<file path="src/rtl/stack_engine_if.sv">
// Command and memory-bus signals of the stack engine.
// The engine takes the slave view; the host/memory side takes the master view.
interface stack_engine_if;
  logic        push;
  logic        pop;
  logic [15:0] push_data;
  logic [15:0] pop_data;
  logic        busy;
  logic        done;
  logic        overflow;
  logic        underflow;
  logic [15:0] sp;
  logic        mem_req;
  logic        mem_write;
  logic [15:0] mem_addr;
  logic [15:0] mem_wdata;
  logic [15:0] mem_rdata;
  logic        mem_ack;

  modport slave (
    input  push, pop, push_data, mem_rdata, mem_ack,
    output pop_data, busy, done, overflow, underflow, sp,
           mem_req, mem_write, mem_addr, mem_wdata
  );

  modport master (
    output push, pop, push_data, mem_rdata, mem_ack,
    input  pop_data, busy, done, overflow, underflow, sp,
           mem_req, mem_write, mem_addr, mem_wdata
  );
endinterface

</file>
<file path="src/rtl/stack_engine.sv">
// Hardware push/pop engine for a downward-growing stack of 16-bit words
// in byte-addressed memory, with overflow/underflow rejection.
module stack_engine #(
  parameter logic [15:0] STACK_BASE  = 16'h0100,
  parameter logic [15:0] STACK_LIMIT = 16'h0080
) (
  input  logic           clock,
  input  logic           reset,
  stack_engine_if.slave  bus
);

  typedef enum logic [1:0] {IDLE, PUSH_MEM, POP_MEM, DONE} state_t;

  state_t      state_q, state_d;
  logic [15:0] sp_q, sp_d;
  logic [15:0] pop_data_q, pop_data_d;
  logic [15:0] wdata_q, wdata_d;
  logic        overflow_q, overflow_d;
  logic        underflow_q, underflow_d;

  always_ff @(posedge clock or posedge reset) begin
    if (reset) begin
      state_q     <= IDLE;
      sp_q        <= STACK_BASE;
      pop_data_q  <= 16'h0000;
      wdata_q     <= 16'h0000;
      overflow_q  <= 1'b0;
      underflow_q <= 1'b0;
    end else begin
      state_q     <= state_d;
      sp_q        <= sp_d;
      pop_data_q  <= pop_data_d;
      wdata_q     <= wdata_d;
      overflow_q  <= overflow_d;
      underflow_q <= underflow_d;
    end
  end

  always_comb begin
    state_d     = state_q;
    sp_d        = sp_q;
    pop_data_d  = pop_data_q;
    wdata_d     = wdata_q;
    overflow_d  = 1'b0;
    underflow_d = 1'b0;
    case (state_q)
      IDLE: begin
        // Simultaneous push and pop falls through both branches as a no-op.
        if (bus.push && !bus.pop) begin
          if (sp_q == STACK_LIMIT) begin
            overflow_d = 1'b1;
          end else begin
            wdata_d = bus.push_data;
            state_d = PUSH_MEM;
          end
        end else if (bus.pop && !bus.push) begin
          if (sp_q == STACK_BASE) begin
            underflow_d = 1'b1;
          end else begin
            state_d = POP_MEM;
          end
        end
      end
      PUSH_MEM: begin
        if (bus.mem_ack) begin
          sp_d    = sp_q - 16'd2;
          state_d = DONE;
        end
      end
      POP_MEM: begin
        if (bus.mem_ack) begin
          pop_data_d = bus.mem_rdata;
          sp_d       = sp_q + 16'd2;
          state_d    = DONE;
        end
      end
      DONE:    state_d = IDLE;
      default: state_d = IDLE;
    endcase
  end

  // Bus outputs decode straight from state so reset drops mem_req without a clock.
  assign bus.mem_req   = (state_q == PUSH_MEM) || (state_q == POP_MEM);
  assign bus.mem_write = (state_q == PUSH_MEM);
  assign bus.mem_addr  = (state_q == PUSH_MEM) ? (sp_q - 16'd2) : sp_q;
  assign bus.mem_wdata = wdata_q;
  assign bus.busy      = (state_q != IDLE);
  assign bus.done      = (state_q == DONE);
  assign bus.overflow  = overflow_q;
  assign bus.underflow = underflow_q;
  assign bus.sp        = sp_q;
  assign bus.pop_data  = pop_data_q;

endmodule

</file>
<file path="src/flat_wrapper.sv">
// flat-port wrapper written by rule: the top's interface ports become plain ports
module stack_engine_flat 
#(
  parameter logic [15:0] STACK_BASE  = 16'h0100,
  parameter logic [15:0] STACK_LIMIT = 16'h0080
)
  (clock, reset, bus_push, bus_pop, bus_push_data, bus_mem_rdata, bus_mem_ack, bus_pop_data, bus_busy, bus_done, bus_overflow, bus_underflow, bus_sp, bus_mem_req, bus_mem_write, bus_mem_addr, bus_mem_wdata);
  stack_engine_if bus_i ();
  input  logic clock;
  input  logic reset;
  input wire logic [$bits(bus_i.push)-1:0] bus_push;
  input wire logic [$bits(bus_i.pop)-1:0] bus_pop;
  input wire logic [$bits(bus_i.push_data)-1:0] bus_push_data;
  input wire logic [$bits(bus_i.mem_rdata)-1:0] bus_mem_rdata;
  input wire logic [$bits(bus_i.mem_ack)-1:0] bus_mem_ack;
  output wire logic [$bits(bus_i.pop_data)-1:0] bus_pop_data;
  output wire logic [$bits(bus_i.busy)-1:0] bus_busy;
  output wire logic [$bits(bus_i.done)-1:0] bus_done;
  output wire logic [$bits(bus_i.overflow)-1:0] bus_overflow;
  output wire logic [$bits(bus_i.underflow)-1:0] bus_underflow;
  output wire logic [$bits(bus_i.sp)-1:0] bus_sp;
  output wire logic [$bits(bus_i.mem_req)-1:0] bus_mem_req;
  output wire logic [$bits(bus_i.mem_write)-1:0] bus_mem_write;
  output wire logic [$bits(bus_i.mem_addr)-1:0] bus_mem_addr;
  output wire logic [$bits(bus_i.mem_wdata)-1:0] bus_mem_wdata;
  assign bus_i.push = bus_push;
  assign bus_i.pop = bus_pop;
  assign bus_i.push_data = bus_push_data;
  assign bus_i.mem_rdata = bus_mem_rdata;
  assign bus_i.mem_ack = bus_mem_ack;
  assign bus_pop_data = bus_i.pop_data;
  assign bus_busy = bus_i.busy;
  assign bus_done = bus_i.done;
  assign bus_overflow = bus_i.overflow;
  assign bus_underflow = bus_i.underflow;
  assign bus_sp = bus_i.sp;
  assign bus_mem_req = bus_i.mem_req;
  assign bus_mem_write = bus_i.mem_write;
  assign bus_mem_addr = bus_i.mem_addr;
  assign bus_mem_wdata = bus_i.mem_wdata;
  stack_engine #(.STACK_BASE(STACK_BASE), .STACK_LIMIT(STACK_LIMIT)) u_core (.clock(clock), .reset(reset), .bus(bus_i));
endmodule
</file>
<file path="config.mk">
export PLATFORM = asap7
export DESIGN_NAME = stack_engine_flat
export DESIGN_NICKNAME = d
export VERILOG_FILES = /design/src/rtl/stack_engine_if.sv /design/src/rtl/stack_engine.sv /design/src/flat_wrapper.sv
export SDC_FILE = /design/constraint.sdc
export NUM_CORES = 1
export LEC_CHECK = 0
export ABC_CLOCK_PERIOD_IN_PS = 230
export BUFFER_PORTS_ARGS = -buffer_cell BUFx2_ASAP7_75t_R
export CAP_MARGIN = 20
export CORE_MARGIN = 1.5
export CORE_UTILIZATION = 46
export CORNER = BC
export CTS_CLUSTER_DIAMETER = 40
export DETAILED_ROUTE_END_ITERATION = 10
export HOLD_SLACK_MARGIN = 8.0
export PLACE_DENSITY_LB_ADDON = 0.3
export SYNTH_ARGS = -nofsm -noshare
export SYNTH_HDL_FRONTEND = slang
export SYNTH_SLANG_ARGS = --single-unit
</file>
<file path="constraint.sdc">
# times in ps, capacitances in fF
create_clock -name clock -period 230 [get_ports clock]
set_clock_uncertainty 10 [all_clocks]
set_input_delay 11.5 -clock clock [delete_from_list [all_inputs] [get_ports clock]]
set_output_delay 11.5 -clock clock [all_outputs]
set_load 1 [all_outputs]
</file>
<file path="asap7_excerpts/config.mk">
# Excerpt of asap7/config.mk
# The design's config.mk overrides what is set with ?=.
export DONT_USE_CELLS          = *x1p*_ASAP7* *xp*_ASAP7*
export DONT_USE_CELLS          += SDF* ICG*
export IO_PLACER_H             ?= M4
export IO_PLACER_V             ?= M5
export PLACE_DENSITY ?= 0.60
export MIN_ROUTING_LAYER       ?= M2
export MIN_CLK_ROUTING_LAYER   ?= M4
export MAX_ROUTING_LAYER       ?= M7
</file>
<file path="asap7_excerpts/tech.lef">
# Excerpt of asap7/lef/asap7_tech_1x_201209.lef
LAYER M2
  TYPE ROUTING ;
  DIRECTION HORIZONTAL ;
  WIDTH 0.018 ;
  PITCH 0.045 0.036 ;
END M2
LAYER M3
  TYPE ROUTING ;
  DIRECTION VERTICAL ;
  PITCH 0.036 ;
  WIDTH 0.018 ;
END M3
LAYER M4
  TYPE ROUTING ;
  DIRECTION HORIZONTAL ;
  PITCH 0.048 ;
  WIDTH 0.024 ;
END M4
LAYER M5
  TYPE ROUTING ;
  DIRECTION VERTICAL ;
  PITCH 0.048 ;
  WIDTH 0.024 ;
END M5
LAYER M6
  TYPE ROUTING ;
  DIRECTION HORIZONTAL ;
  PITCH 0.064 ;
  WIDTH 0.032 ;
END M6
LAYER M7
  TYPE ROUTING ;
  DIRECTION VERTICAL ;
  PITCH 0.064 ;
  WIDTH 0.032 ;
  TYPE ROUTING ;
  DIRECTION VERTICAL ;
END M7
# Excerpt of asap7/lef/asap7sc7p5t_28_R_1x_220121a.lef
SITE asap7sc7p5t
  CLASS CORE ;
  SIZE 0.054 BY 0.270 ;
END asap7sc7p5t
</file>
<file path="asap7_excerpts/setRC.tcl">
# Excerpt of asap7/setRC.tcl
# Resistance in kohm and capacitance in fF, per um of wire. Final timing uses extracted values instead.
set_layer_rc -layer M2 -resistance 4.62311E-02 -capacitance 1.84542E-01
set_layer_rc -layer M3 -resistance 3.63251E-02 -capacitance 1.53955E-01
set_layer_rc -layer M4 -resistance 2.03083E-02 -capacitance 1.89434E-01
set_layer_rc -layer M5 -resistance 1.93005E-02 -capacitance 1.71593E-01
set_layer_rc -layer M6 -resistance 1.18619E-02 -capacitance 1.76146E-01
set_layer_rc -layer M7 -resistance 1.25311E-02 -capacitance 1.47030E-01
set_wire_rc -signal -resistance 3.23151E-02 -capacitance 1.73323E-01
set_wire_rc -clock -resistance 5.13971E-02 -capacitance 1.44549E-01
</file>
<file path="asap7_excerpts/cells.lib">
/* Parts of the Liberty data used for synthesis and timing (excerpt, values as in the source). It
   holds, for a selection of cell families, the type with the most total area after synthesis of the
   first run. Some cells of the worst setup path after synthesis of the first run are included.
   Delay tables are given for some arcs of that path, cut to the rows and columns near its slews and
   loads. Of an arc's conditions, only those that set its delay on the path are kept. All files have
   the units and conditions of the first. Everything else is left out. */
/* asap7/lib/NLDM/asap7sc7p5t_OA_RVT_FF_nldm_211120.lib.gz */
library (asap7sc7p5t_OA_RVT_FF_nldm_211120) {
  delay_model : table_lookup;
  capacitive_load_unit (1,ff);
  leakage_power_unit : "1pW";
  time_unit : "1ps";
  voltage_unit : "1V";
  input_threshold_pct_fall : 50;
  input_threshold_pct_rise : 50;
  nom_temperature : 0;
  nom_voltage : 0.77;
  output_threshold_pct_fall : 50;
  output_threshold_pct_rise : 50;
  slew_lower_threshold_pct_fall : 10;
  slew_lower_threshold_pct_rise : 10;
  slew_upper_threshold_pct_fall : 90;
  slew_upper_threshold_pct_rise : 90;
  operating_conditions (PVT_0P77V_0C) {
    process : 1;
    temperature : 0;
    voltage : 0.77;
  }
  lu_table_template (delay_template_7x7_x1) {
    variable_1 : input_net_transition;
    variable_2 : total_output_net_capacitance;
  }
  cell (OA21x2_ASAP7_75t_R) {
    area : 0.10206;
    leakage_power () {
      value : 118.393;
    }
    pin (Y) {
      direction : output;
      function : "(A1 * B) + (A2 * B)";
    }
    pin (A1) {
      direction : input;
      capacitance : 0.618357;
    }
    pin (A2) {
      direction : input;
      capacitance : 0.64849;
    }
    pin (B) {
      direction : input;
      capacitance : 0.636321;
    }
  }
  cell (OA33x2_ASAP7_75t_R) {
    area : 0.1458;
    pin (Y) {
      direction : output;
      function : "(A1 * B1) + (A1 * B2) + (A1 * B3) + (A2 * B1) + (A2 * B2) + (A2 * B3) + (A3 * B1) + (A3 * B2) + (A3 * B3)";
      timing () {
        related_pin : "B2";
        timing_sense : positive_unate;
        timing_type : combinational;
        when : "(A1 * !A2 * !A3 * !B1 * !B3)";
        cell_fall (delay_template_7x7_x1) {
          index_1 ("5, 10, 20");
          index_2 ("1.44, 2.88");
          values ( \
            "25.7224, 29.0247", \
            "26.7269, 30.0298", \
            "28.9022, 32.1996" \
          );
        }
      }
    }
    pin (A1) {
      direction : input;
      capacitance : 0.578531;
    }
    pin (A2) {
      direction : input;
      capacitance : 0.549407;
    }
    pin (A3) {
      direction : input;
      capacitance : 0.613542;
    }
    pin (B1) {
      direction : input;
      capacitance : 0.612837;
    }
    pin (B2) {
      direction : input;
      capacitance : 0.593412;
    }
    pin (B3) {
      direction : input;
      capacitance : 0.648884;
    }
  }
}
/* asap7/lib/NLDM/asap7sc7p5t_SIMPLE_RVT_FF_nldm_211120.lib.gz */
library (asap7sc7p5t_SIMPLE_RVT_FF_nldm_250407) {
  lu_table_template (delay_template_7x7) {
    variable_1 : input_net_transition;
    variable_2 : total_output_net_capacitance;
  }
  cell (NAND2x1_ASAP7_75t_R) {
    area : 0.08748;
    cell_leakage_power : 73.0228;
    leakage_power () {
      value : 73.0228;
    }
    pin (Y) {
      direction : output;
      function : "(!A) + (!B)";
    }
    pin (A) {
      direction : input;
      capacitance : 1.07898;
    }
    pin (B) {
      direction : input;
      capacitance : 1.08055;
    }
  }
  cell (OR3x1_ASAP7_75t_R) {
    area : 0.08748;
    pin (Y) {
      direction : output;
      function : "(A) + (B) + (C)";
      timing () {
        related_pin : "C";
        timing_sense : positive_unate;
        timing_type : combinational;
        cell_fall (delay_template_7x7) {
          index_1 ("10, 20, 40");
          index_2 ("0.72, 1.44");
          values ( \
            "20.6325, 23.1986", \
            "22.3352, 24.8895", \
            "24.8863, 27.5249" \
          );
        }
      }
    }
    pin (A) {
      direction : input;
      capacitance : 0.653695;
    }
    pin (B) {
      direction : input;
      capacitance : 0.613187;
    }
    pin (C) {
      direction : input;
      capacitance : 0.646268;
    }
  }
  cell (OR4x1_ASAP7_75t_R) {
    area : 0.10206;
    pin (Y) {
      direction : output;
      function : "(A) + (B) + (C) + (D)";
      timing () {
        related_pin : "B";
        timing_sense : positive_unate;
        timing_type : combinational;
        cell_fall (delay_template_7x7) {
          index_1 ("20, 40");
          index_2 ("0.72, 1.44, 2.88");
          values ( \
            "26.8262, 29.6945, 34.3977", \
            "30.6761, 33.656, 38.4304" \
          );
        }
      }
    }
    pin (A) {
      direction : input;
      capacitance : 0.65693;
    }
    pin (B) {
      direction : input;
      capacitance : 0.613645;
    }
    pin (C) {
      direction : input;
      capacitance : 0.612334;
    }
    pin (D) {
      direction : input;
      capacitance : 0.630443;
    }
  }
  cell (OR5x1_ASAP7_75t_R) {
    area : 0.11664;
    pin (Y) {
      direction : output;
      function : "(A) + (B) + (C) + (D) + (E)";
      timing () {
        related_pin : "D";
        timing_sense : positive_unate;
        timing_type : combinational;
        cell_fall (delay_template_7x7) {
          index_1 ("20, 40");
          index_2 ("1.44, 2.88, 5.76, 11.52");
          values ( \
            "36.7786, 41.9195, 50.4247, 65.15", \
            "39.5975, 44.7668, 53.2798, 68.0244" \
          );
        }
      }
    }
    pin (A) {
      direction : input;
      capacitance : 0.56734;
    }
    pin (B) {
      direction : input;
      capacitance : 0.522478;
    }
    pin (C) {
      direction : input;
      capacitance : 0.520474;
    }
    pin (D) {
      direction : input;
      capacitance : 0.52088;
    }
    pin (E) {
      direction : input;
      capacitance : 0.561649;
    }
  }
  cell (XNOR2x1_ASAP7_75t_R) {
    area : 0.17496;
    pin (Y) {
      direction : output;
      function : "(A * B) + (!A * !B)";
      timing () {
        related_pin : "B";
        timing_sense : non_unate;
        timing_type : combinational;
        cell_rise (delay_template_7x7) {
          index_1 ("10, 20");
          index_2 ("0.72, 1.44, 2.88");
          values ( \
            "8.69749, 10.626, 14.3929", \
            "10.4827, 12.7339, 16.782" \
          );
        }
      }
    }
    pin (A) {
      direction : input;
      capacitance : 1.68122;
    }
    pin (B) {
      direction : input;
      capacitance : 1.69924;
    }
  }
  cell (XNOR2x2_ASAP7_75t_R) {
    area : 0.16038;
    cell_leakage_power : 154.365;
    leakage_power () {
      value : 154.365;
    }
    pin (Y) {
      direction : output;
      function : "(A * B) + (!A * !B)";
    }
    pin (A) {
      direction : input;
      capacitance : 1.08224;
    }
    pin (B) {
      direction : input;
      capacitance : 1.01434;
    }
  }
}
/* asap7/lib/NLDM/asap7sc7p5t_SEQ_RVT_FF_nldm_220123.lib */
library (asap7sc7p5t_SEQ_RVT_FF_nldm_220123) {
  lu_table_template (delay_template_7x7) {
    variable_1 : input_net_transition;
    variable_2 : total_output_net_capacitance;
  }
  cell (DFFASRHQNx1_ASAP7_75t_R) {
    area : 0.37908;
    leakage_power () {
      value : 190.671;
    }
    pin (QN) {
      direction : output;
      function : "IQN";
      timing () {
        related_pin : "CLK";
        timing_sense : non_unate;
        timing_type : rising_edge;
        cell_fall (delay_template_7x7) {
          index_1 ("5, 10");
          index_2 ("2.88, 5.76");
          values ( \
            "46.7566, 56.3899", \
            "48.2945, 57.9249" \
          );
        }
      }
    }
    pin (CLK) {
      direction : input;
      capacitance : 0.503152;
    }
    pin (D) {
      direction : input;
      capacitance : 0.623429;
    }
    pin (RESETN) {
      direction : input;
      capacitance : 0.802909;
    }
    pin (SETN) {
      direction : input;
      capacitance : 1.16446;
    }
    ff (IQN,IQNN) {
      clear : "!SETN";
      clocked_on : "CLK";
      next_state : "!D";
      preset : "!RESETN";
    }
  }
}
</file>
# ---- Use of the excerpt's cells after synthesis of the first run
# cell_type n area_um2
set synth_cells_by_type {}
lappend synth_cells_by_type {DFFASRHQNx1 51 19.333}
lappend synth_cells_by_type {OA21x2 38 3.878}
lappend synth_cells_by_type {XNOR2x2 24 3.849}
lappend synth_cells_by_type {NAND2x1 42 3.674}
lappend synth_cells_by_type {OR3x1 9 0.787}
lappend synth_cells_by_type {XNOR2x1 3 0.525}
lappend synth_cells_by_type {OR4x1 3 0.306}
lappend synth_cells_by_type {OA33x2 1 0.146}
lappend synth_cells_by_type {OR5x1 1 0.117}
lappend synth_cells_by_type {{other types (25)} 147 11.387}
lappend synth_cells_by_type {{all cells} 319 44.002}

# ---- Cell delays on the worst setup path before layout of the first run
# Ideal clock, no wire load.
dict set report synth_launch {
  path_type {reg2reg}
  launch_clock_arrival_ps 0.0
}
# cell_type pins edge_in_out in_slew_ps fanout load_cap_fF cell_delay_ps
set synth_arcs {}
lappend synth_arcs {DFFASRHQNx1 {CLK to QN} {rise to fall} 0.0 7 5.15 52.8}
lappend synth_arcs {OR5x1 {D to Y} {fall to fall} 37.6 5 3.55 46.4}
lappend synth_arcs {OR4x1 {B to Y} {fall to fall} 26.0 4 2.55 34.5}
lappend synth_arcs {OR3x1 {C to Y} {fall to fall} 19.3 2 1.21 23.9}
lappend synth_arcs {OA33x2 {B2 to Y} {fall to fall} 11.8 1 1.70 27.7}
lappend synth_arcs {XNOR2x1 {B to Y} {fall to rise} 12.9 1 0.62 8.9}
dict set report synth_path_end {
  arrival_ps 194.3
  required_ps 204.7
  slack_ps 10.4
}

==> results, run 1 <==
- For this run, the top clock speed supported by timing is 4.02 GHz.
- The start point of the worst min-delay path is bus_mem_rdata[2].
- The H-tree was split into 2 levels.
- Once detail routing completed, the nets flagged for antenna violations numbered 0.
- The master cell of the clock root buffer is BUFx2_ASAP7_75t_R.
- The fraction of layout instances using a drive strength above 1 is 0.617.
- The pin count of the biggest net entering global routing is 34.
- The Yosys warning count is 1.
- 107 I/O pins were placed.
- For this design the static power due to leakage is 42.7 nW.
- For this block, the initial DRC count from the detailed router was 105.
- The register clock-pin slew on the reported worst setup and hold paths is 33 ps.
- 0 antenna diodes ended up in the layout.
- Summing all non-filler instances in the final layout gives an area of 70.6 um2.
- DFFASRHQNx1_ASAP7_75t_R takes more of the synthesized area than any other cell.
- The critical path ends at bus_mem_addr[15].
- For this run, the register share of the synthesized area comes to 0.439.
- The flow ran to the end, but the final reports show violations.
- In this run the critical register-to-register path is launched from u_core.bus.sp[1].
- The number of cell rows is 35.
- The chip height is 12.8 um.
- For the worst flop-to-flop path, the logic depth is 7.
- Counting every instance in the synthesized netlist gives 319.
- Of the post-synthesis cell area, the dominant cell type holds 0.439.
- The total count of hold-check failures in the final report came to 0.
- Across the run, the number of max-cap violations was 0.
- From left edge to right edge, the die measures 12.8 um.
- The synthesized cell area is 44.0 um2.
- The post-detailed-placement cell area is 56.5 um2.
- At the pin with the least slew margin, the transition time is 72.1 ps.
- The capture instance of the worst register-to-register path is u_core.bus.sp[15].
- At the worst endpoint, the required time is 209 ps.
- The detailed-route vias per instance is 5.82.
- The post-route setup TNS is -107 ps.
- In this run the worst path has a maximum fanout of 4.
- Across all setup checks in the final design, the least slack found is -18.8 ps.
- The checks that failed: negative setup slack.
- The worst voltage drop across the vdd grid is 9260 uV.
- For this block, the via count after detailed routing is 4188.
- The number of global-route vias before repair came to 3807.
- The count of unique library cells instantiated by Yosys is 34.
- The wire length of the first global-routing pass is 1870 um.
- The element type at the critical path end is a primary output.
- In the finished design, the share of the clock period the worst path needs comes to 1.08.
- The all-layer global routing usage is 0.0876.
- The worst max-slew margin expressed relative to the limit is 0.775.
- The flip-flop and latch count after synthesis is 51.
- Before antenna repair, the detailed router went through 4 iterations.
- After detailed routing, the average wire length per cell comes to 1.73 um.
- The average size of a mapped cell is 0.138 um2.
- The clock network latency to the later pin of the worst-skew pair is 42 ps.
- The count of unresolved DRC violations after routing is 0.
- The critical path in this run is classified as reg2out.
- TritonCTS built the clock tree.
- Ranked by total cell area, the synthesized netlist is headed by DFFASRHQNx1_ASAP7_75t_R (44%), OA21x2_ASAP7_75t_R (8.8%), XNOR2x2_ASAP7_75t_R (8.7%).
- The timing startpoint of the critical path is u_core.bus.sp[1].
- For this run the aggregate overflow at the end of global routing stands at 0.
- Setup repair after global routing could not meet its margin everywhere.
- The total length of routed M4 wires is 102 um.
- The number of buffers added by the clock tree synthesis step is 5.
- The startpoint type of the worst setup path is a flip-flop.
- After layout, the design draws a total of 0.00217 W.
- The routed length on M3 is 677 um.
- The initial utilization of the core area, before any placement, comes to 0.479.
- The count of buffers from port buffering is 104.
- The final count of pins violating max slew is 0.
- The routed design could run at a clock period as short as 249 ps.
- The core footprint is 91.9 um2.
- Dividing total power by cell area gives a power density of 30700 mW/mm2.
- The last weighted congestion value of the routability-driven placer is 0.530.
- For this run, the post-layout net count is 687.
- The area of the die is 163 um2.
- The maximum buffer depth of the clock tree is 2.
- For this design, the sink count on the clock tree is 51.
- The detailed router put a total of 419 um of wire on M2.
- Wires add up to 1250 um.
- The HPWL reported at the end of detailed placement is 788 um.
- The path class of the lowest-slack min-delay path is in2reg.
- Setup slack on the worst reg-to-reg path comes out at -2 ps.
- The critical path data arrival time is 227 ps.
- Setup violations remaining at the end of the flow were counted as 16.
- Relative to the synthesized area, the layout overhead comes to 60.5%.
## what timing repair did
action,CTS,global route
resized for setup,17,20
setup buffers,14,5
hold buffers,116,25
pin swaps,9,13
endpoints found under the hold margin,70,20
setup endpoints to repair,13,32
gates cloned,0,3
## power by group
group          switching [W]  internal [W]
Clock               0.000107     0.0000355
Sequential          0.000124      0.000539
Combinational       0.000576      0.000787
## layer usage
layer | part of all wire | track usage
M2 | 0.34 | 0.177
M3 | 0.54 | 0.197
M4 | 0.082 | 0.0242
M5 | 0.038 | 0.0241
M6 | 0 | 0
M7 | 0 | 0
## cell usage after synthesis (all sizes together)
cell type and n:
OR4 4, AND3 12, INV 56, TIEHI 1, XNOR2 27, NOR2 5, NAND3 2, NOR3 1
OA211 6, OR5 1, OA33 1, OAI21 5, AND2 9, OR3 13, OR2 3, TIELO 1
AO21 8, AND4 7, OA21 38, BUF 21, AND5 4, DFFASRHQN 51, XOR2 1, NAND2 42
## cell type report
| cell class | count | area [um2] |
|---|---|---|
| Tie cell | 53 | 2.32 |
| Tap cell | 70 | 2.04 |
| Fill cell | 403 | 21.2 |
| Clock buffer | 5 | 0.365 |
| Sequential cell | 51 | 19.3 |
| Multi-Input combinational cell | 189 | 21.2 |
| Inverter | 56 | 2.49 |
| Clock inverter | 2 | 0.160 |
| Timing Repair Buffer | 294 | 22.7 |
## flip-flops by register name, indices dropped and copies added, names as in the netlist
| signal | count |
|---|---|
| u_core.bus.mem_wdata | 16 |
| u_core.bus.underflow | 1 |
| u_core.bus.overflow | 1 |
| u_core.bus.pop_data | 16 |
| u_core.bus.sp | 15 |
| u_core.state_q | 2 |
## per-stage QoR
stage	hold slack, ps	cells	utilization	setup WS [ps]
3_3_place_gp	17.7	550	0.615	17.6
4_1_cts	-5.85	687	0.733	-17.3
5_1_grt	8.02	720	0.769	-24.6
6_report	8.99	720	0.769	-18.8
3_5_place_dp	18.0	550	0.615	13.9
2_1_floorplan	5.63	370	-	10.4
## worst min-delay path by stage
| stage | depth (start not counted) | slack [ps] | endpoint |
|---|---|---|---|
| global route | 5 | 8 | u_core.bus.pop_data[2] |
| global placement | 2 | 18 | u_core.bus.overflow |
| floorplan | 1 | 6 | u_core.bus.underflow |
| finish | 5 | 9 | u_core.bus.pop_data[2] |
| CTS | 4 | -6 | u_core.bus.mem_wdata[7] |
| detailed placement | 2 | 18 | u_core.bus.mem_wdata[14] |
## kinds of logic after synthesis
family / synth area share
DFF: 0.439
AOI/OAI and AO/OA: 0.137
xor gates and xnor gates: 0.103
and+or+nand+nor: 0.221
other: 0.00199
buffers and inverters: 0.0977
## layout by cell type (no fill, tap or decap), types with 2 or more instances in the layout
cell type,count
AND2x2_ASAP7_75t_R,5
AND2x4_ASAP7_75t_R,4
AND3x1_ASAP7_75t_R,11
AND4x1_ASAP7_75t_R,5
AND4x2_ASAP7_75t_R,2
AND5x1_ASAP7_75t_R,3
AO21x1_ASAP7_75t_R,8
BUFx2_ASAP7_75t_R,240
BUFx3_ASAP7_75t_R,52
BUFx6f_ASAP7_75t_R,7
DFFASRHQNx1_ASAP7_75t_R,51
INVx1_ASAP7_75t_R,54
INVx3_ASAP7_75t_R,2
NAND2x1_ASAP7_75t_R,35
NAND2x2_ASAP7_75t_R,7
NAND3x1_ASAP7_75t_R,2
NOR2x1_ASAP7_75t_R,5
OA211x2_ASAP7_75t_R,6
OA21x2_ASAP7_75t_R,38
OAI21x1_ASAP7_75t_R,5
OR2x2_ASAP7_75t_R,2
OR3x1_ASAP7_75t_R,9
OR3x4_ASAP7_75t_R,3
OR4x1_ASAP7_75t_R,3
TIEHIx1_ASAP7_75t_R,51
TIELOx1_ASAP7_75t_R,2
XNOR2x1_ASAP7_75t_R,3
XNOR2x2_ASAP7_75t_R,24
## worst max-delay path, cell delays in order, from the launching register on
cell and delay [ps]:
DFFASRHQNx1_ASAP7_75t_R 48, BUFx3_ASAP7_75t_R 18, AND4x2_ASAP7_75t_R 32, NAND3x1_ASAP7_75t_R 12
NOR2x1_ASAP7_75t_R 15, AND3x1_ASAP7_75t_R 21, XNOR2x2_ASAP7_75t_R 25, BUFx3_ASAP7_75t_R 13
(Power assumes the default switching activity.)
==> run 2, diff against run 1 <==
Settings changed: ABC_AREA set to 1.
==> results, run 2 <==
- The most frequent cell after synthesis is INVx1_ASAP7_75t_R (unchanged).
- The detailed-route wire length is 1320 um (was 1250 um).
- The flip-flop and latch count after synthesis is 51 (unchanged).
- The top-area cell type share of the netlist area was 0.397 (was 0.439).
- The leading register cell type out of synthesis was DFFASRHQNx1_ASAP7_75t_R (unchanged).
- The cell depth of the worst hold path came to 6 (was 5).
- Result of the run: finished, violations left (unchanged).
- The all-layer global routing usage is 0.0896 (was 0.0876).
- The number of buffers added by the clock tree synthesis step was 5 (unchanged).
- The final standard cell count with taps included and fillers excluded is 764 (was 720).
- The count of buffers from port buffering came to 104 (unchanged).
- The sequential cell area fraction in the yosys report came to 0.397 (was 0.439).
- The instance count of the mapped netlist is 381 (was 319).
- The peak fanout along the critical path is 6 (was 4).
- The async set or reset register ratio after synthesis is 1.00 (unchanged).
- The cell count of the worst reg-to-reg path is 8 (was 7).
- The area of the die is 177 um2 (was 163 um2).
- List of most frequent post-synthesis cells: INVx1_ASAP7_75t_R (60), DFFASRHQNx1_ASAP7_75t_R (51), NAND2x1_ASAP7_75t_R (46) (was INVx1_ASAP7_75t_R (55), DFFASRHQNx1_ASAP7_75t_R (51), NAND2x1_ASAP7_75t_R (42)).
- The most area-hungry cell type in the Yosys netlist is DFFASRHQNx1_ASAP7_75t_R (unchanged).
- The clock period minus final worst setup slack came to 242 ps (was 249 ps).
- The last weighted congestion value of the routability-driven placer is 0.545 (was 0.530).
- The area growth from synthesis to final layout is 50.3% (was 60.5%).
- The total of fill cells in the finished design was 511 (was 403).
- The average size of a mapped cell came to 0.128 um2 (was 0.138 um2).
- The peak clock frequency supported by timing is 4.12 GHz (was 4.02 GHz).
- The total number of vias is 4481 (was 4188).
- The count of routing violations after the opening detailed-route iteration is 58 (was 105).
- The leakage power is 40.4 nW (was 42.7 nW).
- The detailed-route vias per instance came to 5.87 (was 5.82).
- The start-to-end type of the worst setup path is reg2out (unchanged).
- The path class of the lowest-slack min-delay path is in2reg (unchanged).
- The initial core utilization is 0.475 (was 0.479).
- The critical path data arrival time is 221 ps (was 227 ps).
- The final count of pins violating max slew is 0 (unchanged).
- The placement-stage worst setup slack is 4.87 ps (was 13.9 ps).
- Top library cells by usage in the layout, fill and taps aside: BUFx2_ASAP7_75t_R (224), INVx1_ASAP7_75t_R (58), DFFASRHQNx1_ASAP7_75t_R (51), TIEHIx1_ASAP7_75t_R (51), BUFx3_ASAP7_75t_R (50) (was BUFx2_ASAP7_75t_R (240), INVx1_ASAP7_75t_R (54), BUFx3_ASAP7_75t_R (52), DFFASRHQNx1_ASAP7_75t_R (51), TIEHIx1_ASAP7_75t_R (51)).
- The routed length per placed instance is 1.72 um (was 1.73 um).
- The core footprint is 102 um2 (was 91.9 um2).
- The TritonCTS clock tree is done (unchanged).
- The TritonCTS sink count is 51 (unchanged).
- The first-pass iteration count of the detailed router is 4 (unchanged).
- The count of inserted antenna diode cells is 0 (unchanged).
- The count of unique library cells instantiated by Yosys is 30 (was 34).
- The Yosys warning count is 1 (unchanged).
- The number of placed I/O pins is 107 (unchanged).
- The number of endpoints failing setup at the final stage is 11 (was 16).
- The total count of hold-check failures in the final report was 0 (unchanged).
- The slew at the pin closest to its max-slew limit came to 79.6 ps (was 72.1 ps).
- The clock network latency to the later pin of the worst-skew pair is 43 ps (was 42 ps).
- Failing checks: negative setup slack (unchanged).
- The total placed cells including tap cells is 607 (was 550).
- The HPWL reported at the end of detailed placement came to 871 um (was 788 um).
- The startpoint type of the worst setup path was a flip-flop (unchanged).
- The required time at the worst-slack endpoint came to 209 ps (about the same).
- The wire length of the first global-routing pass is 2090 um (was 1870 um).
- The maximum buffer depth of the clock tree is 2 (unchanged).
- The most common cell after layout, fill and taps aside is BUFx2_ASAP7_75t_R (unchanged).
- The synthesized cell area is 48.7 um2 (was 44.0 um2).
- The final-stage net count is 727 (was 687).
- The max-capacitance violation count is 0 (unchanged).
- The chip height was 13.3 um (was 12.8 um).
- The core occupancy in the finished layout is 0.714 (was 0.769).
- The fraction of layout instances using a drive strength above 1 is 0.500 (was 0.617).
- Setup repair after global routing missed its margin: yes (unchanged).
- The count of unresolved DRC violations after routing is 0 (unchanged).
- The register clock-pin slew on the reported worst setup and hold paths came to 34 ps (was 33 ps).
- The count of antenna-violating nets left after detailed routing came to 0 (unchanged).
- The number of global-route vias before repair is 4462 (was 3807).
- The pin count of the biggest net entering global routing is 34 (unchanged).
- The sum of overflow across all layers after global routing is 0 (unchanged).
- The master cell of the clock root buffer was BUFx2_ASAP7_75t_R (unchanged).
- The width of the die is 13.3 um (was 12.8 um).
- The element type at the critical path end was a primary output (unchanged).
- The worst max-slew margin expressed relative to the limit is 0.751 (was 0.775).
- The setup slack after layout is -12.5 ps (was -18.8 ps).
- The depth of the CTS H-tree is 2 (unchanged).
- The power per standard cell area is 34100 mW/mm2 (was 30700 mW/mm2).
- The worst voltage drop across the vdd grid came to 12000 uV (was 9260 uV).
- The number of cell rows was 37 (was 35).
- Area contributors post-synth: DFFASRHQNx1_ASAP7_75t_R (40%), NAND2x1_ASAP7_75t_R (8.3%), AO21x1_ASAP7_75t_R (7.4%) (was DFFASRHQNx1_ASAP7_75t_R (44%), OA21x2_ASAP7_75t_R (8.8%), XNOR2x2_ASAP7_75t_R (8.7%)).
- The final cycle utilization of the critical path is 1.05 (was 1.08).
## run 2: critical path, stage by stage (launching register included)
cell and delay, ps:
DFFASRHQNx1_ASAP7_75t_R 54, NAND2x2_ASAP7_75t_R 17, NOR2x2_ASAP7_75t_R 19, AND2x4_ASAP7_75t_R 22, XOR2x2_ASAP7_75t_R 27, NOR2x1_ASAP7_75t_R 8, AO21x1_ASAP7_75t_R 17, BUFx3_ASAP7_75t_R 13
## run 2: cell families after synthesis
kind of cell	share of synthesized area
simple gates	0.263
compound gates	0.200
buf+inv	0.0985
flops	0.397
xor+xnor	0.0398
other cells	0.00180
## run 2: final timing paths
path,to,slack [ps],startpoint
setup / recovery,bus_mem_addr[9],-12,u_core.bus.sp[2]
hold / removal,u_core.bus.pop_data[1],12,bus_mem_rdata[1]
setup reg to reg,u_core.bus.mem_wdata[0],6,u_core.bus.sp[2]
hold reg to reg,u_core.bus.pop_data[1],39,u_core.bus.pop_data[1]
max in group asynchronous,u_core.bus.mem_wdata[4],167,reset
min in group asynchronous,u_core.bus.sp[9],13,reset
## run 2: where the power goes
part / leakage (nW) / switching [W] / total (W) / internal, W
Combinational: 34.1 / 0.000844 / 0.00169 / 0.000846
Sequential: 6.00 / 0.000106 / 0.000665 / 0.000559
Clock: 0.310 / 0.000103 / 0.000141 / 0.0000378
Total: 40.4 / 0.00105 / 0.00250 / 0.00144
## run 2: per-stage QoR
step | TNS (ps) | total power (W) | hold slack [ps] | cell area [um2]
floorplan | 0 | 0.00178 | 6.38 | 50.9
global placement | 0 | 0.00215 | 17.9 | 60.5
detailed placement | 0 | 0.00217 | 18.0 | 60.5
CTS | -93.8 | 0.00247 | 8.56 | 72.5
global route | -187 | 0.00259 | 9.60 | 73.2
finish | -93.8 | 0.00250 | 12.2 | 73.2
## run 2: layout make-up
| class | count | area (um2) | area share |
|---|---|---|---|
| Tap cell | 74 | 2.16 | 0.0295 |
| Clock inverter | 1 | 0.0729 | 0.000996 |
| Inverter | 65 | 2.99 | 0.0409 |
| Clock buffer | 6 | 0.437 | 0.00598 |
| Multi-Input combinational cell | 242 | 25.0 | 0.342 |
| Sequential cell | 51 | 19.3 | 0.264 |
| Tie cell | 53 | 2.32 | 0.0317 |
| Timing Repair Buffer | 272 | 20.8 | 0.285 |
## run 2: routing by layer
layer | up-vias | share of wire | wire [um] | GRT usage
M6 | 0 | 0 | 0 | 0
M3 | 296 | 0.54 | 709 | 0.204
M5 | 0 | 0.043 | 57 | 0.0264
M7 | - | 0 | 0 | 0
M4 | 65 | 0.087 | 114 | 0.0217
M1 | 1753 | - | - | -
M2 | 2367 | 0.33 | 432 | 0.179
## run 2: what timing repair did
item,4_1_cts,5_1_grt
endpoints found under the hold margin,53,0
hold buffers,123,0
resized for setup,19,3
setup buffers,21,6
setup endpoints to repair,14,28
pin swaps,20,11
==> run 3, diff against run 2 <==
Settings changed: GPL_TIMING_DRIVEN set to 0, SKIP_LAST_GASP set to 1.
==> results, run 3 (same netlist as run 2, synthesis figures left out) <==
- The peak fanout along the critical path is 6 (unchanged).
- The critical path data arrival time came to 220 ps (was 221 ps).
- The detailed-route vias per instance is 6.05 (was 5.87).
- The number of endpoints failing setup at the final stage is 11 (unchanged).
- The internal power came to 0.00152 W (was 0.00144 W).
- The final cycle utilization of the critical path was 1.05 (about the same).
- The count of antenna-violating nets left after detailed routing is 0 (unchanged).
- The combinational cell fraction of total power is 0.695 (was 0.677).
- The depth of the CTS H-tree is 2 (unchanged).
- The fraction of power consumed by the clock network is 0.056 (about the same).
- The wire length of the first global-routing pass was 2270 um (was 2090 um).
- The count of routing violations after the opening detailed-route iteration is 62 (was 58).
- The total placed cells including tap cells is 612 (was 607).
- The final-stage net count was 755 (was 727).
- The element type at the critical path end is a primary output (unchanged).
- The worst max-slew margin expressed relative to the limit is 0.836 (was 0.751).
- The sequential share of power was 0.249 (was 0.267).
- The count of buffers from port buffering is 104 (unchanged).
- The master cell of the clock root buffer is BUFx2_ASAP7_75t_R (unchanged).
- The slew at the pin closest to its max-slew limit came to 52.5 ps (was 79.6 ps).
- Setup repair after global routing missed its margin: yes (unchanged).
- The chip height is 13.3 um (unchanged).
- The total count of hold-check failures in the final report was 0 (unchanged).
- The number of global-route vias before repair is 4670 (was 4462).
- The register clock-pin slew on the reported worst setup and hold paths was 33 ps (was 34 ps).
- The startpoint type of the worst setup path is a flip-flop (unchanged).
- The area growth from synthesis to final layout is 56.4% (was 50.3%).
- The count of unresolved DRC violations after routing was 0 (unchanged).
- The core occupancy in the finished layout is 0.743 (was 0.714).
- The number of placed I/O pins is 107 (unchanged).
- The routed length per placed instance is 1.81 um (was 1.72 um).
- The switching power summed over all nets is 0.00111 W (was 0.00105 W).
- The power per standard cell area is 34600 mW/mm2 (was 34100 mW/mm2).
- Top library cells by usage in the layout, fill and taps aside: BUFx2_ASAP7_75t_R (242), INVx1_ASAP7_75t_R (57), BUFx3_ASAP7_75t_R (54), DFFASRHQNx1_ASAP7_75t_R (51), TIEHIx1_ASAP7_75t_R (51) (was BUFx2_ASAP7_75t_R (224), INVx1_ASAP7_75t_R (58), DFFASRHQNx1_ASAP7_75t_R (51), TIEHIx1_ASAP7_75t_R (51), BUFx3_ASAP7_75t_R (50)).
- The maximum buffer depth of the clock tree is 2 (unchanged).
- The routed length on M3 came to 749 um (was 709 um).
- The TritonCTS clock tree is done (unchanged).
- The final standard cell count with taps included and fillers excluded came to 792 (was 764).
- The combined buffer and inverter count along the critical path is 1 (unchanged).
- The worst voltage drop across the vdd grid is 12200 uV (was 12000 uV).
- The core footprint is 102 um2 (unchanged).
- The total length of routed M4 wires came to 143 um (was 114 um).
- The final total power is 0.00263 W (was 0.00250 W).
- Result of the run: finished, violations left (unchanged).
- The number of cell rows is 37 (unchanged).
- The most common cell after layout, fill and taps aside was BUFx2_ASAP7_75t_R (unchanged).
- The clock network latency to the later pin of the worst-skew pair came to 44 ps (was 43 ps).
- The start-to-end type of the worst setup path is reg2out (unchanged).
- The delay of the slowest cell on the worst path was 54 ps (about the same).
- The post-detailed-placement cell area came to 61.1 um2 (was 60.5 um2).
- Series of cell instances along the critical path: NAND2x2 > NOR2x2 > AND2x4 > XOR2x2 > NOR2x1 > AO21x1 > BUFx3 (unchanged).
- The detailed-route wire length is 1430 um (was 1320 um).
- The setup slack after layout is -11.5 ps (was -12.5 ps).
- The TritonCTS sink count is 51 (unchanged).
- The leakage power is 43.0 nW (was 40.4 nW).
- The final count of pins violating max slew is 0 (unchanged).
- The total number of vias is 4788 (was 4481).
- The last weighted congestion value of the routability-driven placer is 0.525 (was 0.545).
- The area of the die is 177 um2 (unchanged).
- The master of the slowest instance on the critical path is DFFASRHQNx1_ASAP7_75t_R (unchanged).
- The routed length on M2 came to 482 um (was 432 um).
- The width of the die is 13.3 um (unchanged).
- Failing checks: negative setup slack (unchanged).
- The pin count of the biggest net entering global routing was 23 (was 34).
- The post-route setup TNS is -89.3 ps (was -93.8 ps).
- The initial core utilization came to 0.475 (unchanged).
- The count of inserted antenna diode cells was 0 (unchanged).
- The max-capacitance violation count is 0 (unchanged).
- The number of buffers added by the clock tree synthesis step is 5 (unchanged).
- The path class of the lowest-slack min-delay path is in2reg (unchanged).
- The first-pass iteration count of the detailed router came to 4 (unchanged).
- The sum of overflow across all layers after global routing was 0 (unchanged).
- The dominant delay contributor by cell family on the critical path is simple AND/OR/NAND/NOR gates (unchanged).
- The total of fill cells in the finished design is 481 (was 511).
- The clock period minus final worst setup slack is 242 ps (about the same).
- The fraction of layout instances using a drive strength above 1 came to 0.526 (was 0.500).
- The peak clock frequency supported by timing is 4.14 GHz (was 4.12 GHz).
- The HPWL reported at the end of detailed placement is 898 um (was 871 um).
- The required time at the worst-slack endpoint is 209 ps (about the same).
- The all-layer global routing usage came to 0.0968 (was 0.0896).
- The switching share of power is 0.422 (about the same).
- The final cell area excluding filler cells came to 76.1 um2 (was 73.2 um2).
==> run 3: final timing paths <==
kind,start,endpoint,slack [ps],cells past startpoint
min,bus_mem_ack,u_core.bus.sp[2],11,4
max,u_core.bus.sp[2],bus_mem_addr[9],-12,7
min reg2reg,u_core.bus.mem_wdata[12],u_core.bus.mem_wdata[12],40,2
max in group asynchronous,reset,u_core.bus.sp[8],163,6
min in group asynchronous,reset,u_core.bus.sp[3],14,6
max reg2reg,u_core.bus.sp[12],u_core.bus.mem_wdata[0],6,8
==> run 3: what timing repair did <==
action	CTS	global route
endpoints found under the setup margin	34	29
setup buffers	26	17
endpoints found under the hold margin	59	0
hold buffers	130	0
gates resized for setup	28	7
pin swaps	19	19
==> run 3: power groups by stage <==
stage	sequential, W	combinational [W]	clock, W
after floorplan	0.000668	0.00112	0
after global placement	0.000677	0.00148	0
after detailed placement	0.000678	0.00150	0
after CTS	0.000653	0.00176	0.000150
after global routing	0.000666	0.00191	0.000159
final	0.000657	0.00183	0.000147
==> run 3: layer usage <==
metal / GRT usage / part of all wire / vias up
M3: 0.214 / 0.52 / 365
M2: 0.202 / 0.34 / 2548
M4: 0.0251 / 0.10 / 65
M1: - / - / 1810
M7: 0 / 0 / -
M6: 0 / 0 / 0
M5: 0.0271 / 0.040 / 0
==> run 3: final cells by class <==
cell class	count	area, um2	share of cell area
Buffer	21	2.22	0.0291
Clock buffer	5	0.365	0.00479
Tie cell	53	2.32	0.0305
Sequential cell	51	19.3	0.254
Inverter	65	3.00	0.0395
Multi-Input combinational cell	242	25.2	0.331
Timing Repair Buffer	279	21.4	0.281
Tap cell	74	2.16	0.0283
Clock inverter	2	0.160	0.00211
==> run 3: tightest hold or removal path, cell delays in order <==
cell	delay (ps)
BUFx2_ASAP7_75t_R	11
BUFx2_ASAP7_75t_R	15
BUFx2_ASAP7_75t_R	22
AO22x1_ASAP7_75t_R	19
==> run 3: metrics by stage <==
stage,worst slack [ps],hold slack (ps)
after floorplan,9.33,6.38
after global routing,-19.3,8.37
final,-11.5,11.0
after CTS,-12.1,8.10
after global placement,-9.80,17.9
after detailed placement,-9.46,18.0
